## src/rtl/in_service_8259a_pkg.sv

```systemverilog
// ----------------------------------------------------------------------------
// in_service_8259a_pkg
// Shared types and helpers for the 8259A in-service control slice.
//   isc_state_t        : acknowledge FSM state (ST_IDLE, ST_ACK1, ST_ACK2)
//   first_one_t        : {valid, index} result of a first-one search
//   SPURIOUS_LEVEL     : level reported when nothing is pending at first INTA
//   rotate_right8/left8: 8-bit circular rotates by a 3-bit amount
//   priority_first_one : lowest set bit of an 8-bit vector
// ----------------------------------------------------------------------------
package in_service_8259a_pkg;

    localparam logic [2:0] SPURIOUS_LEVEL = 3'd7;

    typedef enum logic [1:0] {
        ST_IDLE = 2'd0,
        ST_ACK1 = 2'd1,
        ST_ACK2 = 2'd2
    } isc_state_t;

    typedef struct packed {
        logic       valid;
        logic [2:0] index;
    } first_one_t;

    // Bit i of the result is bit (i + amount) mod 8 of the input.
    function automatic logic [7:0] rotate_right8(input logic [7:0] value,
                                                 input logic [2:0] amount);
        logic [15:0] doubled;
        doubled = {value, value} >> amount;
        return doubled[7:0];
    endfunction

    // Bit (i + amount) mod 8 of the result is bit i of the input.
    function automatic logic [7:0] rotate_left8(input logic [7:0] value,
                                                input logic [2:0] amount);
        logic [15:0] doubled;
        doubled = {value, value} << amount;
        return doubled[15:8];
    endfunction

    // Lowest set bit wins; valid = 0 when the vector is empty.
    function automatic first_one_t priority_first_one(input logic [7:0] value);
        first_one_t result;
        result = '0;
        for (int i = 7; i >= 0; i--) begin
            if (value[i]) begin
                result.valid = 1'b1;
                result.index = 3'(i);
            end
        end
        return result;
    endfunction

endpackage

```

## src/rtl/in_service_control_8259a_resolver.sv

```systemverilog
// ----------------------------------------------------------------------------
// priority_resolver_8259a
// Combinational priority resolution with a rotating base and fully nested
// blocking by the in-service register.
//   candidates    in  8  unmasked pending requests
//   in_service    in  8  current ISR
//   priority_base in  3  level that currently has the highest priority
//   winner_valid  out 1  a candidate outranks every in-service level
//   winner_index  out 3  the winning level
// ----------------------------------------------------------------------------
module priority_resolver_8259a
    import in_service_8259a_pkg::*;
(
    input  logic [7:0] candidates,
    input  logic [7:0] in_service,
    input  logic [2:0] priority_base,
    output logic       winner_valid,
    output logic [2:0] winner_index
);

    first_one_t req_first;
    first_one_t isr_first;

    // After rotating right by the base, position 0 holds the highest-priority
    // level, so a smaller position means a higher priority.
    always_comb begin
        req_first    = priority_first_one(rotate_right8(candidates, priority_base));
        isr_first    = priority_first_one(rotate_right8(in_service, priority_base));
        winner_valid = req_first.valid &&
                       (!isr_first.valid || (req_first.index < isr_first.index));
        // Rotate the chosen position back to an absolute level (mod 8 wrap).
        winner_index = req_first.index + priority_base;
    end

endmodule

```

## src/rtl/in_service_control_8259a.sv

```systemverilog
// ----------------------------------------------------------------------------
// in_service_control_8259a
// Mask/priority resolution, INT generation, two-pulse INTA# acknowledge
// sequence and In-Service Register for an 8259A-compatible controller.
// Configuration macro: ROTATION_EN (rotating priority via rotate_on_eoi);
// when undefined priority is fixed with IR0 highest.
//   clock, reset                 synchronous active-high reset
//   interrupt_request_register   IRR from the request stage
//   interrupt_mask               IMR, 1 = masked
//   auto_eoi_config              clear ISR bit at second INTA rising edge
//   end_of_interrupt             one-cycle pulse, set bits clear ISR bits
//   rotate_on_eoi                cleared level becomes lowest priority
//   interrupt_acknowledge_n      INTA#, already synchronised
//   interrupt_to_cpu             INT
//   freeze                       holds the IRR during acknowledge
//   clear_interrupt_request      one-hot, one-cycle pulse to the IRR
//   in_service_register          current ISR
//   interrupt_vector_index       acknowledged level
//   vector_valid                 one-cycle pulse at second INTA falling edge
//   debug_state                  FSM state (isc_state_t encoding)
// Handshake: INTA# edges are found by comparing against the previous sample;
// each edge is acted on in the clock that detects it, so the registered
// response is visible one clock later.
// ----------------------------------------------------------------------------
module in_service_control_8259a
    import in_service_8259a_pkg::*;
#(
    parameter int         NUM_LEVELS     = 8,
    parameter logic [2:0] SPURIOUS_LEVEL = in_service_8259a_pkg::SPURIOUS_LEVEL
)
(
    input  logic                  clock,
    input  logic                  reset,
    input  logic [NUM_LEVELS-1:0] interrupt_request_register,
    input  logic [NUM_LEVELS-1:0] interrupt_mask,
    input  logic                  auto_eoi_config,
    input  logic [NUM_LEVELS-1:0] end_of_interrupt,
    input  logic                  rotate_on_eoi,
    input  logic                  interrupt_acknowledge_n,
    output logic                  interrupt_to_cpu,
    output logic                  freeze,
    output logic [NUM_LEVELS-1:0] clear_interrupt_request,
    output logic [NUM_LEVELS-1:0] in_service_register,
    output logic [2:0]            interrupt_vector_index,
    output logic                  vector_valid,
    output logic [1:0]            debug_state
);

    isc_state_t            state;
    logic                  inta_prev;
    logic                  spurious;
    logic                  inta_fall;
    logic                  inta_rise;
    logic                  auto_eoi_now;
    logic [2:0]            priority_base;
    logic [NUM_LEVELS-1:0] candidates;
    logic [NUM_LEVELS-1:0] isr_next;
    logic                  winner_valid;
    logic [2:0]            winner_index;

    assign inta_fall    = inta_prev & ~interrupt_acknowledge_n;
    assign inta_rise    = ~inta_prev & interrupt_acknowledge_n;
    assign candidates   = interrupt_request_register & ~interrupt_mask;
    assign auto_eoi_now = (state == ST_ACK2) && inta_rise && auto_eoi_config && !spurious;
    assign debug_state  = state;

    priority_resolver_8259a u_resolver (
        .candidates    (candidates),
        .in_service    (in_service_register),
        .priority_base (priority_base),
        .winner_valid  (winner_valid),
        .winner_index  (winner_index)
    );

    // ISR update: EOI first, then auto-EOI, then the acknowledge set so that
    // a set on the same bit as an EOI survives.
    always_comb begin
        isr_next = in_service_register & ~end_of_interrupt;
        if (auto_eoi_now) begin
            isr_next[interrupt_vector_index] = 1'b0;
        end
        if ((state == ST_IDLE) && inta_fall && winner_valid) begin
            isr_next[winner_index] = 1'b1;
        end
    end

`ifdef ROTATION_EN
    logic [2:0] eoi_msb;
    logic [2:0] base_next;

    always_comb begin
        eoi_msb = 3'd0;
        for (int i = 0; i < NUM_LEVELS; i++) begin
            if (end_of_interrupt[i]) begin
                eoi_msb = 3'(i);
            end
        end
        base_next = priority_base;
        if (auto_eoi_now && rotate_on_eoi) begin
            base_next = interrupt_vector_index + 3'd1;
        end
        // An explicit EOI in the same cycle takes precedence.
        if (rotate_on_eoi && (|end_of_interrupt)) begin
            base_next = eoi_msb + 3'd1;
        end
    end

    always_ff @(posedge clock) begin
        if (reset) begin
            priority_base <= 3'd0;
        end else begin
            priority_base <= base_next;
        end
    end
`else
    logic unused_rotate_on_eoi;

    assign priority_base        = 3'd0;
    assign unused_rotate_on_eoi = rotate_on_eoi;
`endif

    always_ff @(posedge clock) begin
        if (reset) begin
            state                   <= ST_IDLE;
            inta_prev               <= 1'b1;
            spurious                <= 1'b0;
            interrupt_to_cpu        <= 1'b0;
            freeze                  <= 1'b0;
            clear_interrupt_request <= '0;
            in_service_register     <= '0;
            interrupt_vector_index  <= 3'd0;
            vector_valid            <= 1'b0;
        end else begin
            inta_prev               <= interrupt_acknowledge_n;
            in_service_register     <= isr_next;
            clear_interrupt_request <= '0;
            vector_valid            <= 1'b0;
            case (state)
                ST_IDLE: begin
                    interrupt_to_cpu <= winner_valid;
                    if (inta_fall) begin
                        interrupt_to_cpu <= 1'b0;
                        freeze           <= 1'b1;
                        state            <= ST_ACK1;
                        if (winner_valid) begin
                            interrupt_vector_index                <= winner_index;
                            clear_interrupt_request[winner_index] <= 1'b1;
                            spurious                              <= 1'b0;
                        end else begin
                            interrupt_vector_index <= SPURIOUS_LEVEL;
                            spurious               <= 1'b1;
                        end
                    end
                end
                ST_ACK1: begin
                    interrupt_to_cpu <= 1'b0;
                    if (inta_fall) begin
                        vector_valid <= 1'b1;
                        state        <= ST_ACK2;
                    end
                end
                ST_ACK2: begin
                    interrupt_to_cpu <= 1'b0;
                    if (inta_rise) begin
                        freeze <= 1'b0;
                        state  <= ST_IDLE;
                    end
                end
                default: begin
                    interrupt_to_cpu <= 1'b0;
                    freeze           <= 1'b0;
                    state            <= ST_IDLE;
                end
            endcase
        end
    end

endmodule
```

## config.mk

```make
export PLATFORM = ihp-sg13g2
export DESIGN_NAME = in_service_control_8259a
export DESIGN_NICKNAME = d
export VERILOG_FILES = /design/src/rtl/in_service_8259a_pkg.sv /design/src/rtl/in_service_control_8259a_resolver.sv /design/src/rtl/in_service_control_8259a.sv
export SDC_FILE = /design/constraint.sdc
export NUM_CORES = 1
export LEC_CHECK = 0
export BUFFER_PORTS_ARGS = -buffer_cell sg13g2_buf_2
export CAP_MARGIN = 20
export CORE_AREA = 18 18 144 110
export DETAILED_ROUTE_END_ITERATION = 16
export DIE_AREA = 0 0 162 128
export PLACE_DENSITY_LB_ADDON = 0.2
export SLEW_MARGIN = 20
export SYNTH_ARGS = -nofsm -noshare
export SYNTH_HDL_FRONTEND = slang
export SYNTH_HIERARCHICAL = 1
export SYNTH_SLANG_ARGS = --single-unit
```

## constraint.sdc

```tcl
create_clock -name clock -period 2.2 [get_ports clock]
set_input_delay 0.11 -clock clock [delete_from_list [all_inputs] [get_ports clock]]
set_output_delay 0.11 -clock clock [all_outputs]
set_load 0.02 [all_outputs]
```

# Word level (Yosys, flattened, before mapping)
# Cells that the tools add are included.
# word_totals
output_inout_bits	24
input_bits	29
register_bits	26
# op_classes
n_eq_ne	5
n_mux	32
bitwise_logic	15
reduce_logical	18
n_lt_le_gt_ge	5
# ops
operator	n
4-bit 2-to-1 mux	16
8-bit AND	3
8-bit inverter	3
8-bit 2-to-1 mux	2
1-bit logical AND	8
3-bit by 4-bit < comparator with 1-bit output, second input constant	2
8-bit OR	1
1-bit demux with 3-bit select	2
3-bit by 1-bit >= comparator with 1-bit output, second input constant	2
1-bit 2-to-1 mux	6
2-bit 2-to-1 mux	3
2-bit inequality test, second input constant	3
1-bit inverter	6
2-bit one-hot mux with 3 select lines	1
3-bit AND reduction	2
4-bit OR reduction	1
3-bit < comparator	1
3-bit 2-to-1 mux	1
1-bit one-hot mux with 3 select lines	1
3-bit OR reduction	1
1-bit AND	2
2-bit by 1-bit equality test with 1-bit output, second input constant	1
2-bit equality test, second input constant	1
1-bit logical NOT	2
other kinds (4)	4

# Depth between registers and ports, before layout
# Gate-level depths: netlist of the first run.
# depth
word_depth	16
depth_mapped	16
ltp_nobuf	13

# By module
# Netlist of the first run, hierarchy kept.
# by_module_without_submodules
module	seq_area_each_um2	instances	cells_per_inst	area_per_inst_um2
priority_resolver_8259a	0.0	1	219	2708.7
in_service_control_8259a	1273.7	1	128	2166.4

# Worst setup path before layout of the first run
# OpenSTA, ideal clock, no wires.
# synth_path
path_type	register to register
startpoint	register in_service_register[6]
endpoint	register in_service_register[0]
arrival_time_ns	1.756
path_buffers	1
period_less_slack_ns	1.874
slack_ns	0.326
stages_incl_launch_ff	13
path_cell_list	dfrbpq_1 > buf_1 > mux4_1 > mux2_1 > or4_1 > a22oi_1 > a21o_1 > a21oi_1 > o21ai_1 > and3_1 > nand4_1 > nor4_2 > nand2b_1
# synth_between
elab_chain_cells	12
# synth_rtl
item	line_no	rtl
start: declaration	in_service_control_8259a.sv:43	output logic [NUM_LEVELS-1:0] in_service_register,
start signal: assignment	in_service_control_8259a.sv:135	in_service_register <= isr_next;
4-bit 2-to-1 mux * (7 in a row)	in_service_8259a_pkg.sv:46	if (value[i]) begin
3-bit < comparator or 1-bit logical NOT (tied branches)	in_service_control_8259a_resolver.sv:30	(!isr_first.valid || (req_first.index < isr_first.index));
1-bit logical OR *	in_service_control_8259a_resolver.sv:30	
1-bit logical AND *	in_service_control_8259a_resolver.sv:29	winner_valid = req_first.valid &&
net winner_valid	in_service_control_8259a.sv:58	logic winner_valid;
1-bit logical AND *	in_service_control_8259a.sv:82	if ((state == ST_IDLE) && inta_fall && winner_valid) begin
8-bit 2-to-1 mux *	in_service_control_8259a.sv:82	
# Mark *: on every way through the listed nets, which the timed path passes. The rest lies on a longest branch.
# A chain may end at the register's enable or synchronous reset.

# Final worst setup path of the first run
# Same ends and word-level chain as after synthesis.

==> results of run 1 <==
[layout make-up]
type	count	area share, %
clock buffer	5	1.35
clock inverter	2	0.202
inverter	23	2.49
multi-input combinational	273	56.1
sequential	26	23.6
tie	34	4.58
timing repair buffer	74	11.7
[worst max-delay path by stage]
stage / slack [ns] / start / end
finish: 0.25 / in_service_register[6] / in_service_register[0]
global route: 0.10 / in_service_register[6] / in_service_register[0]
CTS: 0.25 / in_service_register[6] / in_service_register[0]
floorplan: 0.33 / in_service_register[6] / in_service_register[0]
global placement: 0.21 / interrupt_request_register[4] / in_service_register[2]
detailed placement: 0.22 / interrupt_request_register[4] / in_service_register[0]
[sequential cells by signal, indices dropped and copies added, names as in the netlist]
name and cells:
interrupt_to_cpu 1, clear_interrupt_request 8, spurious 1, in_service_register 8, debug_state 2, vector_valid 1, interrupt_vector_index 3, freeze 1
inta_prev 1
[stage by stage]
step	area (sq um)	utilization, %
global placement	5310	46.5
detailed placement	5310	46.5
floorplan	5110	-
global route	5390	47.3
CTS	5390	47.3
finish	5390	47.3
[routing by layer]
metal | share of wire [%] | wire (microns) | GRT usage [%]
Metal5 | 0 | 0 | 0
Metal4 | 1.3 | 130 | 0.0681
Metal3 | 48 | 4830 | 11.7
Metal2 | 51 | 5170 | 14.8
[where the power goes]
group	internal [W]	switching (W)	total [W]
Clock	0.0000869	0.000102	0.000189
Combinational	0.000155	0.000195	0.000350
Sequential	0.000672	0.0000149	0.000687
[tightest hold or removal path: stages]
cell and delay, ns:
buf_2 0.05, nor3_1 0.03, o21ai_1 0.04, nand2b_1 0.05
[cell families (layout without fill, tap and decap cells)]
group                  count (synthesis)  count (layout)
buffers and inverters                 46             104
flip-flops                            26              26
AND/OR/NAND/NOR                      168             168
AO/OA/AOI/OAI                         65              65
multiplexers                          35              35
XOR/XNOR                               5               5
other                                  2              34
[cells in the final DEF, fill, tap and decap left out]
cell type,netlist,final
tielo,1,8
nand4_1,2,2
a22oi_1,5,5
dfrbpq_1,26,26
xor2_1,2,2
and3_1,1,1
mux4_1,5,5
nor2_1,39,39
inv_4,1,1
nand3b_1,3,3
nor4_2,1,1
nor3_2,2,2
nor3_1,22,22
a21o_1,6,6
and2_1,9,9
nand2_1,15,15
tiehi,1,26
nand2b_1,28,28
buf_2,3,52
nor2b_2,3,3
buf_4,7,5
inv_2,2,2
xnor2_1,3,3
o21ai_1,29,29
or2_2,1,1
or2_1,7,7
nor2b_1,13,13
nand3_1,9,9
inv_1,20,22
mux2_1,26,26
or4_1,5,5
a221oi_1,9,9
nor4_1,2,2
mux2_2,4,4
and4_1,1,1
a21oi_1,16,16
or3_1,5,5
buf_1,7,22
==> results.json, run 1 <==
{
  "status": "complete, no violations",
  "core_sq_um": 11400,
  "ys_ff_latch": 26,
  "clock-sinks": 26,
  "finalPower_w": 0.00123,
  "synth_common_cells": "nor2_1 (39), o21ai_1 (29), nand2b_1 (28), dfrbpq_1 (26), mux2_1 (26)",
  "clock_path_buffers": 2,
  "wl_per_cell_microns": 23.2,
  "io_buffers": 51,
  "muxShareOfSynthArea_pct": 15.2,
  "htreeDepth": 2,
  "cts_inserted_buffers": 5,
  "p_leak_nw": 393,
  "layout.nets": 466,
  "drc": 0,
  "fillCellCount": 731,
  "cpPeakStageDelay_ns": 0.25,
  "rsz0062_at_grt": "false",
  "setup_ws_ns": 0.246,
  "reg2reg_from": "in_service_register[6]",
  "clock-root-buffer": "buf_4",
  "endpoint_kind": "flop",
  "min_path_cells": 4,
  "multi_input_area_sq_um": 3020,
  "place_ws_ns": 0.220,
  "nWellTaps": 0,
  "worstPathMaxFanout": 8,
  "cts.clk_slew.worst_paths_ns": 0.05,
  "gp_congestion": 0.518,
  "ant_nets": 0,
  "finalSetupTns_ns": 0,
  "post-synth-top-count-cell": "nor2_1",
  "synthSimpleGateAreaFrac_pct": 31.6,
  "crit_type": "reg2reg",
  "syn_avg_cell_area_sq_um": 14.0,
  "cts.repair_timing.setup_buffer_count": 0,
  "first_iter_violations": 141,
  "vias_per_cell": 5.81,
  "fin_crit_sh_pct": 88.8,
  "layout_min_cycle_time_ns": 1.95,
  "power_density_nw_per_um2": 227,
  "setup_viol": 0,
  "path_delay_family": "simple AND/OR/NAND/NOR gates",
  "syn_area_sq_um": 4880,
  "cp_num_buf_inv": 1,
  "timing.hold.ws_ns": 0.121,
  "grtUsageTotal_pct": 6.56,
  "yosysTopAreaCellShare_pct": 26.1,
  "yosysTopAreaCell": "dfrbpq_1",
  "hold_buffers": 0,
  "clkLatencyLatePin_ns": 0.19,
  "die_y_microns": 128,
  "ys_warn_count": 4,
  "worst_pin_slew_ns": 0.336,
  "drv_fanout": 0,
  "hp-class": "in2reg",
  "drive_above_1_share_pct": 16.2,
  "grt_pass1_wl_mm": 15.9,
  "final_cells": 437,
  "synth_ff_type": "dfrbpq_1",
  "clock_skew_ns": 0.00330,
  "slowest_stage": "dfrbpq_1",
  "r2r_end": "in_service_register[0]",
  "dpl.hpwl_mm": 7.96,
  "critPathRequiredTime_ns": 2.28,
  "critPathLaunchType": "flop",
  "start_util_pct": 42.7,
  "std_cell_rows": 24,
  "synth_comb_area_leader": "simple AND/OR/NAND/NOR gates",
  "synth_compound_area_share_pct": 13.7,
  "ys_types": 40,
  "cts_tree": "done",
  "cp.depth": 12,
  "slew_violations": 0,
  "wirelength_mm": 10.1,
  "netlist_instances": 347,
  "cts_resized": 0,
  "grt_remaining_overflow": 0,
  "synth_xor_area_share_pct": 1.49,
  "grt_max_degree": 53,
  "hold_path_startpoint": "end_of_interrupt[7]",
  "dieArea_sq_um": 20700,
  "ys_top_cells_by_area": "dfrbpq_1 (26%), mux2_1 (9.7%), nor2_1 (5.8%)",
  "syn_to_final_growth_pct": 10.6,
  "hold_viol_final": 0,
  "ff_latch_area_sq_um": 1270,
  "diodes": 0,
  "worstRegToRegCells": 12,
  "arrival_ns": 2.03,
  "ir_drop_mv": 2.34,
  "dp_cells": 430,
  "io-pin-count": 53,
  "r2r_slack_ns": 0.25,
  "yosysSeqAreaShare_pct": 26.1,
  "cap_violations": 0,
  "vias": 2538,
  "slew_headroom_pct": 86.6,
  "path_cells": "mux4_1 > mux2_1 > or4_1 > a22oi_1 > a21o_1 > a21oi_1 > o21ai_1 > and3_1 > nand4_1 > buf_1 > nor4_2 > nand2b_1",
  "fmax_mhz": 512,
  "first_pass_iters": 4,
  "grt_pass1_vias": 2557,
  "grt_antenna_before_repair": 0,
  "hold_path_end": "in_service_register[7]",
  "die_w_microns": 162
}
(Power assumes the default switching activity.)
==> inputs of run 2 (changes only) <==
- MAX_ROUTING_LAYER: not set -> Metal4
- REMOVE_ABC_BUFFERS: not set -> 1
==> run 2 against run 1 <==
Compared with the run above:
- non-clock buffer count fell by 1
- via count is 1.7% lower
- worst hold slack worse by 0.042 ns
- maximum frequency rose by 0.72%
- final cell count decreased by 0.23%
- count of clock-buffer cells in the layout unchanged
- combinational power about the same
- first-iteration DRC count rose by 2.8%
- die area unchanged
- sequential power hardly changed
- clock power about the same
- critical path type unchanged
==> results.json, run 2 (same netlist as run 1, synthesis figures left out) <==
{
  "status": "complete, no violations",
  "worstRegToRegCells": 12,
  "cp_num_buf_inv": 1,
  "drv_fanout": 0,
  "clkLatencyLatePin_ns": 0.19,
  "finalSetupTns_ns": 0,
  "grt_max_degree": 53,
  "p_leak_nw": 394,
  "wl_metal3_mm": 5.05,
  "grtUsageTotal_pct": 9.19,
  "syn_to_final_growth_pct": 10.4,
  "cts_tree": "done",
  "core_sq_um": 11400,
  "rsz0062_at_grt": "false",
  "fin_crit_sh_pct": 88.2,
  "grt_remaining_overflow": 0,
  "min_path_cells": 2,
  "ant_nets": 0,
  "endpoint_kind": "flop",
  "slowest_stage": "dfrbpq_1",
  "hold_viol_final": 0,
  "final_cell_mix": "buf_2 (51), nor2_1 (39), o21ai_1 (29)",
  "nWellTaps": 0,
  "gp_congestion": 0.634,
  "die_w_microns": 162,
  "vias": 2496,
  "io-pin-count": 53,
  "dieArea_sq_um": 20700,
  "routed-wl-metal4_microns": 65,
  "first_pass_iters": 4,
  "diodes": 0,
  "grt_pass1_vias": 2633,
  "htreeDepth": 2,
  "clock_skew_ns": 0.00569,
  "drt-metal2-wl_mm": 5.03,
  "final_common_cell": "buf_2",
  "path_cells": "mux4_1 > mux2_1 > or4_1 > a22oi_1 > a21o_1 > a21oi_1 > o21ai_1 > and3_1 > nand4_1 > buf_1 > nor2_1 > nand2b_1",
  "worst_pin_slew_ns": 0.342,
  "io_buffers": 51,
  "cts.clk_slew.worst_paths_ns": 0.05,
  "slew_violations": 0,
  "path_delay_family": "simple AND/OR/NAND/NOR gates",
  "drive_above_1_share_pct": 16.1,
  "slew_headroom_pct": 86.3,
  "clock-root-buffer": "buf_4",
  "wl_per_cell_microns": 23.3,
  "cts_inserted_buffers": 5,
  "critPathRequiredTime_ns": 2.28,
  "ir_drop_mv": 3.54,
  "fmax_mhz": 515,
  "largestRegisters": "clear_interrupt_request x8, in_service_register x8, interrupt_vector_index x3",
  "die_y_microns": 128,
  "cts_resized": 0,
  "clock-sinks": 26,
  "first_iter_violations": 145,
  "dpl.hpwl_mm": 8.11,
  "drc": 0,
  "critPathLaunchType": "flop",
  "wirelength_mm": 10.1,
  "start_util_pct": 42.7,
  "hold_buffers": 0,
  "place_area_sq_um": 5300,
  "cap_violations": 0,
  "design_area_sq_um": 5380,
  "clock_path_buffers": 2,
  "cp.depth": 12,
  "worstPathMaxFanout": 5,
  "vias_per_cell": 5.72,
  "grt_pass1_wl_mm": 16.1,
  "power_density_nw_per_um2": 228,
  "arrival_ns": 2.02,
  "timing.hold.ws_ns": 0.0786,
  "cts.repair_timing.setup_buffer_count": 0,
  "crit_type": "reg2reg",
  "grt_antenna_before_repair": 0,
  "cpPeakStageDelay_ns": 0.23,
  "hp-class": "in2reg",
  "layout.nets": 465,
  "highest_layer": "Metal4",
  "std_cell_rows": 24,
  "layout_min_cycle_time_ns": 1.94,
  "setup_viol": 0
}
-- run 2: cell count changes in the layout (fill, tap and decap cells not counted) --
cell	before	now
buf_2	52	51
-- run 2: stage by stage --
stage / worst slack [ns] / cells / util (%) / power [W]
floorplan: 0.364 / 356 / - / 0.000941
global placement: 0.199 / 429 / 46.5 / 0.00103
detailed placement: 0.126 / 429 / 46.5 / 0.00103
CTS: 0.234 / 436 / 47.2 / 0.00122
global route: 0.0225 / 436 / 47.2 / 0.00129
finish: 0.260 / 436 / 47.2 / 0.00123
-- run 2: where the power goes --
part | switching (W) | internal (W)
logic | 0.000196 | 0.000155
registers | 0.0000145 | 0.000673
clock network | 0.000101 | 0.0000869
total | 0.000312 | 0.000915
-- run 2: path summary, 6_finish.rpt --
path | from | endpoint | slack (ns)
max | in_service_register[6] | in_service_register[7] | 0.26
min reg2reg | spurious | spurious | 0.31
min | reset | interrupt_vector_index[2] | 0.08
max reg2reg | in_service_register[6] | in_service_register[7] | 0.26
-- run 2: layer usage --
| metal | up-vias | GRT usage, % |
|---|---|---|
| Metal4 | 0 | 0 |
| Metal2 | 1119 | 14.5 |
| Metal1 | 1367 | - |
| Metal5 | - | - |
| Metal3 | 10 | 12.0 |
-- run 2: area by class of cell --
cell class	count	area, sq um
fillers	732	6030
multi-input cells	273	3020
flip-flops and latches	26	1270
repair buffers	73	622
tie cells	34	247
inverters	23	134
clock buffers	5	72.6
clock inverters	2	10.9
